`src/rtl/sdrd_deserializer_if.sv`:
```
// Word handshake between the SDRD deserializer (master) and the host-side consumer (slave).
interface sdrd_deserializer_if #(
  parameter int WIDTH = 8
);
  logic [WIDTH-1:0] word_data;
  logic             word_valid;
  logic             word_ready;

  modport master (output word_data, output word_valid, input word_ready);
  modport slave  (input word_data, input word_valid, output word_ready);
endinterface

```
`src/rtl/sdrd_deserializer.sv`:
```
// Assembles SDRD serial bits into WIDTH-bit words behind a one-entry valid/ready holding register.
// Define SDRD_PARITY_EN to add a trailing odd-parity bit per word and the sticky par_err output.
module sdrd_deserializer #(
  parameter int WIDTH     = 8,
  parameter bit MSB_FIRST = 1'b1
) (
  input  logic                 clk,
  input  logic                 rst_n,
  input  logic                 sser_n,
  input  logic                 bit_stb,
  input  logic                 sdrd,
  input  logic                 frame_start,
  input  logic                 ovr_clr,
  sdrd_deserializer_if.master  word_if,
  output logic                 busy,
`ifdef SDRD_PARITY_EN
  output logic                 par_err,
`endif
  output logic                 overrun
);

  localparam int CW = $clog2(WIDTH + 1);

  typedef enum logic [1:0] {
    IDLE  = 2'd0,
    SHIFT = 2'd1,
`ifdef SDRD_PARITY_EN
    PAR   = 2'd2,
`endif
    DONE  = 2'd3
  } state_t;

  state_t            state_q, state_d;
  logic [WIDTH-1:0]  shift_q, shift_d;
  logic [CW-1:0]     cnt_q, cnt_d;
  logic [WIDTH-1:0]  hold_q, hold_d;
  logic              valid_q, valid_d;
  logic              ovr_q, ovr_d;
`ifdef SDRD_PARITY_EN
  logic              parErr_q, parErr_d;
`endif

  logic inFrame;
  logic lastBit;
  logic dataStb;

  always_comb begin
    inFrame = (state_q == SHIFT);
`ifdef SDRD_PARITY_EN
    inFrame = inFrame || (state_q == PAR);
`endif
    lastBit = (cnt_q == CW'(WIDTH - 1));
    // A strobe carries data in SHIFT, or as the first bit of a frame restarted from PAR.
    dataStb = inFrame && !sser_n && bit_stb && (frame_start || (state_q == SHIFT));
  end

  always_ff @(posedge clk or negedge rst_n) begin
    if (!rst_n) begin
      state_q <= IDLE;
    end else begin
      state_q <= state_d;
    end
  end

  always_comb begin
    state_d = state_q;
    case (state_q)
      IDLE:  if (frame_start && !sser_n) state_d = SHIFT;
      SHIFT: begin
        if (sser_n)                    state_d = IDLE;
        else if (frame_start)          state_d = SHIFT;
`ifdef SDRD_PARITY_EN
        else if (bit_stb && lastBit)   state_d = PAR;
`else
        else if (bit_stb && lastBit)   state_d = DONE;
`endif
      end
`ifdef SDRD_PARITY_EN
      PAR: begin
        if (sser_n)                    state_d = IDLE;
        else if (frame_start)          state_d = SHIFT;
        else if (bit_stb)              state_d = DONE;
      end
`endif
      DONE:    state_d = IDLE;
      default: state_d = IDLE;
    endcase
  end

  always_comb begin
    busy               = inFrame;
    word_if.word_data  = hold_q;
    word_if.word_valid = valid_q;
    overrun            = ovr_q;
`ifdef SDRD_PARITY_EN
    par_err            = parErr_q;
`endif
  end

  always_comb begin
    shift_d = shift_q;
    cnt_d   = cnt_q;
    if ((state_q == IDLE || inFrame) && frame_start && !sser_n) begin
      shift_d = '0;
      cnt_d   = '0;
    end
    if (dataStb) begin
      if (MSB_FIRST) shift_d = {shift_d[WIDTH-2:0], sdrd};
      else           shift_d = {sdrd, shift_d[WIDTH-1:1]};
      cnt_d = cnt_d + CW'(1);
    end
  end

  // Holding register: a refill in DONE may coincide with a drain; otherwise the new word is lost.
  always_comb begin
    hold_d  = hold_q;
    valid_d = valid_q;
    ovr_d   = ovr_q;
    if (valid_q && word_if.word_ready) valid_d = 1'b0;
    if (ovr_clr) ovr_d = 1'b0;
    if (state_q == DONE) begin
      if (!valid_q || word_if.word_ready) begin
        hold_d  = shift_q;
        valid_d = 1'b1;
      end else begin
        ovr_d = 1'b1;
      end
    end
  end

`ifdef SDRD_PARITY_EN
  always_comb begin
    parErr_d = parErr_q;
    if (ovr_clr) parErr_d = 1'b0;
    if (state_q == PAR && !sser_n && !frame_start && bit_stb && !(^{shift_q, sdrd}))
      parErr_d = 1'b1;
  end
`endif

  always_ff @(posedge clk or negedge rst_n) begin
    if (!rst_n) begin
      shift_q  <= '0;
      cnt_q    <= '0;
      hold_q   <= '0;
      valid_q  <= 1'b0;
      ovr_q    <= 1'b0;
`ifdef SDRD_PARITY_EN
      parErr_q <= 1'b0;
`endif
    end else begin
      shift_q  <= shift_d;
      cnt_q    <= cnt_d;
      hold_q   <= hold_d;
      valid_q  <= valid_d;
      ovr_q    <= ovr_d;
`ifdef SDRD_PARITY_EN
      parErr_q <= parErr_d;
`endif
    end
  end

endmodule

```
`src/flat_wrapper.sv`:
```
// flat-port wrapper written by rule: the top's interface ports become plain ports
module sdrd_deserializer_flat 
#(
  parameter int WIDTH     = 8,
  parameter bit MSB_FIRST = 1'b1
)
  (clk, rst_n, sser_n, bit_stb, sdrd, frame_start, ovr_clr, busy, overrun, word_if_word_data, word_if_word_valid, word_if_word_ready);
  sdrd_deserializer_if #(.WIDTH(WIDTH)) word_if_i ();
  input  logic clk;
  input  logic rst_n;
  input  logic sser_n;
  input  logic bit_stb;
  input  logic sdrd;
  input  logic frame_start;
  input  logic ovr_clr;
  output logic busy;
  output logic overrun;
  output wire logic [$bits(word_if_i.word_data)-1:0] word_if_word_data;
  output wire logic [$bits(word_if_i.word_valid)-1:0] word_if_word_valid;
  input wire logic [$bits(word_if_i.word_ready)-1:0] word_if_word_ready;
  assign word_if_word_data = word_if_i.word_data;
  assign word_if_word_valid = word_if_i.word_valid;
  assign word_if_i.word_ready = word_if_word_ready;
  sdrd_deserializer #(.WIDTH(WIDTH), .MSB_FIRST(MSB_FIRST)) u_core (.clk(clk), .rst_n(rst_n), .sser_n(sser_n), .bit_stb(bit_stb), .sdrd(sdrd), .frame_start(frame_start), .ovr_clr(ovr_clr), .word_if(word_if_i), .busy(busy), .overrun(overrun));
endmodule
```
`config.mk`:
```
export PLATFORM = asap7
export DESIGN_NAME = sdrd_deserializer_flat
export DESIGN_NICKNAME = d
export VERILOG_FILES = /design/src/rtl/sdrd_deserializer_if.sv /design/src/rtl/sdrd_deserializer.sv /design/src/flat_wrapper.sv
export SDC_FILE = /design/constraint.sdc
export NUM_CORES = 1
export LEC_CHECK = 0
export BUFFER_PORTS_ARGS = -buffer_cell BUFx2_ASAP7_75t_R
export CAP_MARGIN = 20
export CORE_UTILIZATION = 44
export CORNER = BC
export DETAILED_ROUTE_END_ITERATION = 16
export PLACE_DENSITY = 0.66
export SLEW_MARGIN = 25
export SYNTH_ARGS = -nofsm -noshare
export SYNTH_HDL_FRONTEND = slang
export SYNTH_SLANG_ARGS = --single-unit
```
`constraint.sdc`:
```
# times in ps, capacitances in fF
create_clock -name clk -period 220 [get_ports clk]
set_clock_uncertainty 5 [all_clocks]
set_input_delay 66 -clock clk [delete_from_list [all_inputs] [get_ports clk]]
set_output_delay 66 -clock clk [all_outputs]
set_load 0.5 [all_outputs]
```
==> impl_results.md, run 1 <==
* GRT overflow at 0
* Unrepaired setup endpoints after global routing: false
* CP Launch Type: flop
* # port buffers at 18
* Final Hold Fails at 0
* Gate power share at 0.165
* Vias per cell at 5.32
* CP max FO at 7
* Initial DRC Count at 34
* Ys Warns at 1
* Mapped Cells at 110
* Crit-path max cell delay at 53 ps
* GRT busiest layer: M2
* R2r startpoint: u_core.state_q[1]
* Gpl congestion at ~0.47
* Setup bufs post-CTS at 0
* DR vias at 1,033
* Sequential share of the synthesized area at 0.550
* Initial Util at 0.457
* Row Count at 22
* Vias in the first global route at around 960
* Synth async-reset ratio at 1.00
* Min Hold Slack at 30.7 ps
* Post-DP HPWL at 186 um
* Slew at the pin with the worst max-slew slack at 75.5 ps
* Setup-failing EPs final at 0
* Minimum clock period at 206 ps
* TritonCTS Sinks at 24
* First-pass GRT wire length at 405 um
* Kind of critical path: flop to output port
* Pre-antenna DRT Iters at 3
* Clock Path Buffers at 2
* NetSw at 0.0000756 W
* Slowest stage cell, crit path: DFFASRHQNx1
* Lkg Pwr at 8.99 nW
* Layout area overhead at 19.3%
* Setup TNS at 0 ps
* Setup crit start: u_core.state_q[0]
* Critical path data arrival time at 135 ps
* Grt M4 use at 0.0150
* Total length of routed wires at 245 um
* Maximum Capacitance Violations at 0
* Reg clk slew, reported paths at between 20 and 30 ps
* Status: complete, no violations
* Avg Inst Size Synth at 0.150 um2
* CP Cell Sequence: INVx2, AND2x2, BUFx2
* Seq cells post-synth at 24
* Total power per unit cell area at 11,200 nW/um2
* Clk Latency, worst-skew pair at between 30 and 40 ps
* CTS tree: done
* Power share of the sequential group at 0.535
* M3 Usage GRT at 0.0930
* Pins Over Slew Limit at 0
* Syn Std Cell Area at 16.5 um2
* Root Buffer: BUFx2
* Delay-heaviest family, CP: flip-flops
* Rel. slew slack at 0.764
* Max Fclk at 4.86 GHz
* Sw Share at 0.341
* # diodes at 0
* CP Capture Type: output port
* CTS resizes at 0
* Peak VDD IR at 0.00345 V
* Core area at 36.2 um2
* Pwr Total at approximately 0.00022 W
* Final #Nets at 160
* Layout cell share with drive strength beyond 1 at 0.333
* Drt wl/cell at 1.26 um
* Die Area at 66.1 um2
* Pint at 0.000146 W
* Post-CTS Hold Buffers at 0
* CTS H-tree lvls at 1
* CP bufs+invs at 2
* Period utilization at 0.935
* Largest net degree at the start of global routing at 25
* CP required at 149 ps
* DRC Markers at 0
* Clock network fraction of total power at 0.300
* IO Count at 19
* DIE WIDTH at 8.13 um
* Post-DRT Antenna Nets at 0
* Die H at 8.13 um
* Routing usage on M2 at 0.101
* Number of distinct library cells after synthesis at 24
* Hold WC Path Type: input pin to asynchronous set/reset pin
* GRT Total Usage at 0.0478
* CTS buffer count at 3
* Synth Flop Type: DFFASRHQNx1
-- per-layer routing --
metal  routed length (um)  vias to the layer above
M3                    121                       41
M1                      -                      403
M4                     13                       16
M2                     95                      573
M7                      0                        -
M6                      0                        0
M5                     14                        0
-- registers in the layout, indices dropped and copies added, names as in the netlist --
signal / count
u_core.state_q: 2
u_core.word_if.word_valid: 1
u_core.shift_q: 8
u_core.word_if.word_data: 8
u_core.cnt_q: 4
u_core.overrun: 1
-- cells in the mapped netlist, types with 2 or more instances --
master	instances	area share
AND3x1	2	0.011
INVx1	25	0.066
NAND2x1	15	0.079
OR5x1	2	0.014
AO21x1	2	0.011
OA211x2	9	0.063
AND2x2	4	0.021
XNOR2x2	2	0.019
OA21x2	9	0.056
DFFASRHQNx1	24	0.55
BUFx6f	2	0.018
NOR2x1	2	0.011
-- metrics by stage --
step	cells	worst slack (ps)	instance area [um2]	utilization
global placement	191	30.9	19.5	0.539
finish	194	14.3	19.7	0.545
global route	194	10.7	19.7	0.545
detailed placement	191	29.6	19.5	0.539
CTS	194	14.4	19.7	0.545
floorplan	133	44.7	17.6	-
-- path summary, 6_finish.rpt --
check | endpoint | slack [ps] | cells past startpoint
worst max-delay path | busy | 14 | 3
max in group asynchronous | u_core.word_if.word_data[3] | 160 | 1
worst max register to register | u_core.word_if.word_data[4] | 45 | 4
min in group clk | u_core.shift_q[0] | 35 | 2
worst min register to register | u_core.overrun | 43 | 2
worst min-delay path | u_core.cnt_q[0] | 31 | 1
-- area by class of cell --
type                       count  area, um2
clock buffer                   3      0.219
tie                           24       1.05
multi-input combinational     54       5.54
inverter                      27       1.24
sequential                    24       9.10
timing repair buffer          18       1.31
fill                         210       16.5
tap                           44       1.28
-- layout by cell type (no fill, tap or decap), types with 2 or more instances in the layout --
cell type    count
OA211x2          9
TIEHIx1         24
NAND2x1         15
AND3x1           2
BUFx2           21
AND2x2           4
DFFASRHQNx1     24
XNOR2x2          2
NOR2x1           2
INVx1           25
AO21x1           2
OA21x2           9
OR5x1            2
-- cell families (layout without fill, tap and decap cells) --
group / count (synthesis) / count (layout) / synth area share
compound gates: 22 / 22 / 0.144
xor+xnor: 3 / 3 / 0.0291
buf+inv: 31 / 48 / 0.113
flops: 24 / 24 / 0.550
other cells: 1 / 24 / 0.00264
simple gates: 29 / 29 / 0.162
-- power groups by stage --
stage	clock [W]	sequential [W]	combinational [W]
after floorplan	0	0.000121	0.0000285
after global placement	0	0.000122	0.0000358
after detailed placement	0	0.000122	0.0000365
after CTS	0.0000676	0.000119	0.0000366
after global routing	0.0000707	0.000119	0.0000386
final	0.0000666	0.000119	0.0000366
No activity file was read; power rests on OpenSTA's default activity.
==> inputs of run 2 (changes only) <==
- CORE_UTILIZATION: 44 -> 56
- PLACE_DENSITY: 0.66 -> 0.8
- clock period: 220 -> 232 ps (I/O delays scaled with it)
==> impl_results.md, run 2 (synthesis results as in run 1) <==
* Status: complete, no violations (unchanged)
* Root Buffer: BUFx2 (unchanged)
* GRT overflow at 0 (unchanged)
* Largest net degree at the start of global routing at 25 (unchanged)
* Post-DRT Antenna Nets at 0 (unchanged)
* Min Hold Slack at 34.6 ps (was 30.7 ps)
* Max Fclk at 4.78 GHz
* Kind of critical path: flop to output port (unchanged)
* Die Area at 55.3 um2 (was 66.1 um2)
* Die H at 7.44 um (was 8.13 um)
* CP Launch Type: flop (unchanged)
* First-pass GRT wire length at 399 um (was 405 um)
* Row Count at 19 (was 22)
* DRC Markers at 0 (unchanged)
* Wire length on M3 at 117 um (was 121 um)
* Post-DP HPWL at 178 um (was 186 um)
* Core area at 27.7 um2 (was 36.2 um2)
* # port buffers at 18 (unchanged)
* Clk Latency, worst-skew pair at 36 ps (about the same)
* DIE WIDTH at 7.44 um (was 8.13 um)
* Util after Layout at 0.709 (was 0.545)
* Layout area overhead at 18.7% (was 19.3%)
* Initial Util at 0.597 (was 0.457)
* Pre-antenna DRT Iters at 2 (was 3)
* CTS resizes at 0 (unchanged)
* Layout cell share with drive strength beyond 1 at 0.338 (was 0.333)
* CP Capture Type: output port (unchanged)
* M4 WL at 17 um (was 13 um)
* M2 WL at 91 um (was 95 um)
* GRT Total Usage at 0.0536 (was 0.0478)
* Rel. slew slack at 0.767 (was 0.764)
* Setup-failing EPs final at 0 (unchanged)
* Drt wl/cell at 1.23 um (was 1.26 um)
* CTS tree: done (unchanged)
* Crit-path max cell delay at 61 ps (was 53 ps)
* Commonest non-fill, non-tap cell in the layout: INVx1 (unchanged)
* Final Hold Fails at 0 (unchanged)
* Initial DRC Count at 19 (was 34)
* Hold WC Path Type: input pin to asynchronous set/reset pin (unchanged)
* CP Cell Sequence: AND2x2, BUFx2 (was INVx2, AND2x2, BUFx2)
* Setup bufs post-CTS at 0 (unchanged)
* Final #Nets at 160 (unchanged)
* DR vias at 1,039 (was 1,033)
* Slowest stage cell, crit path: DFFASRHQNx1 (unchanged)
* Total length of routed wires at 233 um (was 245 um)
* Critical path data arrival time at 135 ps (about the same)
* CTS buffer count at 3 (unchanged)
* Setup TNS at 0 ps (unchanged)
* Period utilization at 0.903
* Vias per cell at 5.50 (was 5.32)
* Peak VDD IR at 0.00648 V (was 0.00345 V)
* Gpl congestion at 0.466 (about the same)
* Vias in the first global route at 979 (was 964)
* Lkg Pwr at 9.04 nW (was 8.99 nW)
* Most frequent cells in the layout: 25 x INVx1, 24 x DFFASRHQNx1, 24 x TIEHIx1 (unchanged)
* Minimum clock period at 209 ps
* Total power per unit cell area at 10,900 nW/um2 (was 11,200 nW/um2)
* Clock Path Buffers at 2 (unchanged)
* Post-CTS Hold Buffers at 0 (unchanged)
* # diodes at 0 (unchanged)
* IO Count at 19 (unchanged)
* CP required at 157 ps (was 149 ps)
* Reg clk slew, reported paths at 30 ps (about the same)
* Maximum Capacitance Violations at 0 (unchanged)
* Unrepaired setup endpoints after global routing: false (unchanged)
* Pwr Total at 0.000215 W (was 0.000222 W)
* Slew at the pin with the worst max-slew slack at 74.6 ps (was 75.5 ps)
* CP max FO at 5 (was 7)
* CTS H-tree lvls at 1 (unchanged)
* Pins Over Slew Limit at 0 (unchanged)
* TritonCTS Sinks at 24 (unchanged)
==> run 2: cell types whose count changed in the layout (fill, tap and decap cells not counted) <==
| cell | change |
|---|---|
| INVx3 | +1 |
==> run 2: worst paths after layout <==
kind	cells after the start	slack, ps	end	start
setup / recovery	2	23	busy	u_core.state_q[1]
hold / removal	1	35	u_core.word_if.word_data[6]	rst_n
setup reg to reg	4	58	u_core.shift_q[5]	u_core.state_q[1]
hold reg to reg	2	42	u_core.overrun	u_core.overrun
max in group asynchronous	1	171	u_core.shift_q[5]	rst_n
min in group clk	2	38	u_core.shift_q[0]	sdrd
==> run 2: worst max-delay path, delay by kind of cell (launching register included) <==
| kind | cells | cell delay (ps) |
|---|---|---|
| DFF | 1 | 61 |
| and+or+nand+nor | 1 | 24 |
| buffers and inverters | 1 | 13 |
==> run 2: final cells by class <==
cell class,instances,area [um2]
Clock inverter,1,0.0729
Sequential cell,24,9.10
Tap cell,38,1.11
Multi-Input combinational cell,54,5.54
Fill cell,148,8.06
Clock buffer,3,0.219
Inverter,27,1.24
Timing Repair Buffer,18,1.31
Tie cell,24,1.05
==> run 2: per-stage QoR <==
stage               worst slack [ps]  area (um2)  instances
floorplan                       53.1        17.6        133
global placement                40.3        19.3        185
detailed placement              38.7        19.3        185
CTS                             22.3        19.6        189
global route                    18.1        19.6        189
finish                          22.6        19.6        189
==> run 2: power by group <==
part | leakage (nW) | switching (W) | total (W) | internal (W)
combinational | 6.40 | 0.0000178 | 0.0000347 | 0.0000169
sequential | 2.47 | 0.00000859 | 0.000113 | 0.000104
clock | 0.179 | 0.0000471 | 0.0000673 | 0.0000202
==> run 2: metal layers <==
layer  global-route usage  part of all wire  vias to the layer above
M5                 0.0170             0.026                        0
M1                      -                 -                      404
M3                  0.107              0.50                       46
M7                      0                 0                        -
M2                  0.119              0.39                      576
M6                      0                 0                        0
M4                 0.0196             0.073                       13
==> inputs of run 3 (changes only) <==
- ABC_AREA: unset -> 1
- CELL_PAD_IN_SITES_DETAIL_PLACEMENT: unset -> 1
- CELL_PAD_IN_SITES_GLOBAL_PLACEMENT: unset -> 1
- CORE_UTILIZATION: 56 -> 46
- PLACE_DENSITY: 0.8 -> unset
- PLACE_DENSITY_LB_ADDON: unset -> 0.1
==> impl_results.md, run 3 <==
* GRT overflow at 0 (unchanged)
* Core area at 36.9 um2 (was 27.7 um2)
* Setup-failing EPs final at 0 (unchanged)
* CTS tree: done (unchanged)
* Status: complete, no violations (unchanged)
* Clock Path Buffers at 2 (unchanged)
* Number of distinct library cells after synthesis at 25 (was 24)
* CTS buffer count at 3 (unchanged)
* Total length of routed wires at 307 um (was 233 um)
* Synth async-reset ratio at 1.00 (unchanged)
* Root Buffer: BUFx2 (unchanged)
* Lkg Pwr at 9.46 nW (was 9.04 nW)
* Slew at the pin with the worst max-slew slack at 77.1 ps (was 74.6 ps)
* Gpl congestion at 0.478 (was 0.466)
* Layout cell share with drive strength beyond 1 at 0.244 (was 0.338)
* GRT Total Usage at 0.0600 (was 0.0536)
* Area taken by flip-flops and latches at 9.10 um2 (unchanged)
* Initial Util at 0.491 (was 0.597)
* Layout area overhead at 21.2% (was 18.7%)
* Clock network fraction of total power at 0.320 (was 0.313)
* Max Fclk at 4.73 GHz (was 4.78 GHz)
* Initial DRC Count at 21 (was 19)
* CP max FO at 8 (was 5)
* Commonest cells post-synth: 24 x DFFASRHQNx1, 23 x NOR2x1, 18 x AO21x1, 18 x INVx1 (was 25 x INVx1, 24 x DFFASRHQNx1, 15 x NAND2x1, 9 x OA211x2, 9 x OA21x2)
* Reg clk slew, reported paths at 32 ps (was 30 ps)
* Peak VDD IR at 0.00302 V (was 0.00648 V)
* Ys Warns at 1 (unchanged)
* Seq cells post-synth at 24 (unchanged)
* Row Count at 22 (was 19)
* Die Area at 68.4 um2 (was 55.3 um2)
* CP required at 157 ps (about the same)
* Critical path data arrival time at 137 ps (was 135 ps)
* DIE WIDTH at 8.27 um (was 7.44 um)
* Pre-antenna DRT Iters at 2 (unchanged)
* CP Cell Sequence: BUFx3, INVx8, NOR2x2, BUFx2 (was AND2x2, BUFx2)
* Util after Layout at 0.594 (was 0.709)
* Sequential share of the synthesized area at 0.503 (was 0.550)
* Sw Share at 0.360 (was 0.342)
* TritonCTS Sinks at 24 (unchanged)
* CP bufs+invs at 3 (was 1)
* Post-DRT Antenna Nets at 0 (unchanged)
* Pint at 0.000142 W (was 0.000141 W)
* Pins Over Slew Limit at 0 (unchanged)
* # diodes at 0 (unchanged)
* Final #Nets at 177 (was 160)
* Period utilization at 0.912 (was 0.903)
* Syn Std Cell Area at 18.1 um2 (was 16.5 um2)
* Maximum Capacitance Violations at 0 (unchanged)
* Total power per unit cell area at 10,100 nW/um2 (was 10,900 nW/um2)
* Multi-input combinational cell area at 7.63 um2 (was 5.54 um2)
* Rel. slew slack at 0.759 (was 0.767)
* Hold WC Path Type: input pin to asynchronous set/reset pin (unchanged)
* Delay-heaviest family, CP: buffers and inverters (was flip-flops)
* Ranking of synthesized cells by area: DFFASRHQNx1 50%, NOR2x1 11%, AO21x1 8.7% (was DFFASRHQNx1 55%, NAND2x1 7.9%, INVx1 6.6%)
* Avg Inst Size Synth at 0.147 um2 (was 0.150 um2)
* Most frequent cells in the layout: 24 x DFFASRHQNx1, 24 x TIEHIx1, 23 x NOR2x1 (was 25 x INVx1, 24 x DFFASRHQNx1, 24 x TIEHIx1)
* Post-CTS Hold Buffers at 0 (unchanged)
* DR vias at 1,105 (was 1,039)
* CTS H-tree lvls at 1 (unchanged)
* Most instantiated library cell after synthesis: DFFASRHQNx1 (was INVx1)
* Filler cells at 276 (was 148)
* Synth top area share at 0.503 (was 0.550)
* Final Hold Fails at 0 (unchanged)
* # port buffers at 18 (unchanged)
* Minimum clock period at 212 ps (was 209 ps)
* Die H at 8.27 um (was 7.44 um)
* Post-DP HPWL at 242 um (was 178 um)
* CP Launch Type: flop (unchanged)
* Setup TNS at 0 ps (unchanged)
* Largest net degree at the start of global routing at 25 (unchanged)
* Drt wl/cell at 1.45 um (was 1.23 um)
* Clk Latency, worst-skew pair at 37 ps (was 36 ps)
* Mapped Cells at 123 (was 110)
* Unrepaired setup endpoints after global routing: false (unchanged)
* DRC Markers at 0 (unchanged)
* IO Count at 19 (unchanged)
* NetSw at 0.0000796 W (was 0.0000734 W)
* CP Capture Type: output port (unchanged)
* Vias per cell at 5.21 (was 5.50)
* Vias in the first global route at 1,165 (was 979)
* Min Hold Slack at 32.7 ps (was 34.6 ps)
* Gate power share at 0.180 (was 0.162)
* Kind of critical path: flop to output port (unchanged)
* Power share of the sequential group at 0.500 (was 0.525)
* First-pass GRT wire length at 518 um (was 399 um)
* Slowest stage cell, crit path: DFFASRHQNx1 (unchanged)
* Synth Flop Type: DFFASRHQNx1 (unchanged)
* Crit-path max cell delay at 43 ps (was 61 ps)
* Dominant cell type by area after synthesis: DFFASRHQNx1 (unchanged)
run 3: changes by cell type after synthesis, sizes merged, moves of 3 or more:
cell   delta
OAI21     +4
OA21      -9
NOR2     +24
AO21     +16
NAND2     -8
NAND3     +3
OA211     -8
INV       -7
run 3: layer usage:
| layer | wire length [um] | part of all wire | GRT usage | vias up |
|---|---|---|---|---|
| M1 | - | - | - | 450 |
| M2 | 118 | 0.38 | 0.121 | 613 |
| M3 | 162 | 0.53 | 0.132 | 30 |
| M4 | 14 | 0.046 | 0.0147 | 12 |
| M5 | 11 | 0.036 | 0.0226 | 0 |
| M6 | 0 | 0 | 0 | 0 |
| M7 | 0 | 0 | 0 | - |
run 3: worst paths after layout:
kind                       slack, ps               from                 to  cells past startpoint
max                               20  u_core.state_q[1]               busy                      4
min                               33              rst_n    u_core.cnt_q[0]                      1
max reg2reg                       47  u_core.state_q[1]    u_core.cnt_q[3]                      7
min reg2reg                       35  u_core.shift_q[7]  u_core.shift_q[7]                      1
max in group asynchronous        170              rst_n  u_core.shift_q[3]                      1
min in group clk                  35  u_core.shift_q[7]  u_core.shift_q[7]                      1
run 3: power by group through the flow:
stage / Combinational (W) / Sequential, W / Clock [W]
3_3_place_gp: 0.0000394 / 0.000114 / 0
6_report: 0.0000399 / 0.000111 / 0.0000708
5_1_grt: 0.0000425 / 0.000111 / 0.0000747
3_5_place_dp: 0.0000402 / 0.000114 / 0
2_1_floorplan: 0.0000273 / 0.000113 / 0
4_1_cts: 0.0000403 / 0.000111 / 0.0000715
run 3: stage by stage:
stage | area (um2) | power [W] | setup slack, ps | std cells
6_report | 21.9 | 0.000221 | 20.5 | 212
5_1_grt | 21.9 | 0.000228 | 16.3 | 212
4_1_cts | 21.9 | 0.000222 | 20.7 | 212
3_5_place_dp | 21.5 | 0.000154 | 33.2 | 206
3_3_place_gp | 21.5 | 0.000153 | 37.4 | 206
2_1_floorplan | 19.1 | 0.000141 | 55.5 | 146
run 3: final cells by class:
type / count / area share
Multi-Input combinational cell: 75 / 0.348
Tie cell: 24 / 0.0479
Clock buffer: 3 / 0.00997
Clock inverter: 1 / 0.00332
Sequential cell: 24 / 0.415
Timing Repair Buffer: 21 / 0.0718
Inverter: 20 / 0.0459
Tap cell: 44 / 0.0585
run 3: cell families after synthesis:
family | Yosys count | share of synthesized area
buffers and inverters | 23 | 0.0733
DFF | 24 | 0.503
xor gates and xnor gates | 1 | 0.00886
other | 1 | 0.00242
and+or+nand+nor | 47 | 0.266
AOI/OAI and AO/OA | 27 | 0.147
run 3: worst reg2reg max path: stages, from the launching register on:
cell and delay, ps:
DFFASRHQNx1 43, BUFx3 19, BUFx3 19, NAND2x1 14
NOR3x1 27, NAND2x1 23, OAI21x1 10, NAND2x1 11
run 3: timing repair:
| item | 4_1_cts | 5_1_grt |
|---|---|---|
| setup buffers | 2 | 0 |
| gates resized for setup | 0 | 0 |
| setup endpoints to repair | 1 | 0 |
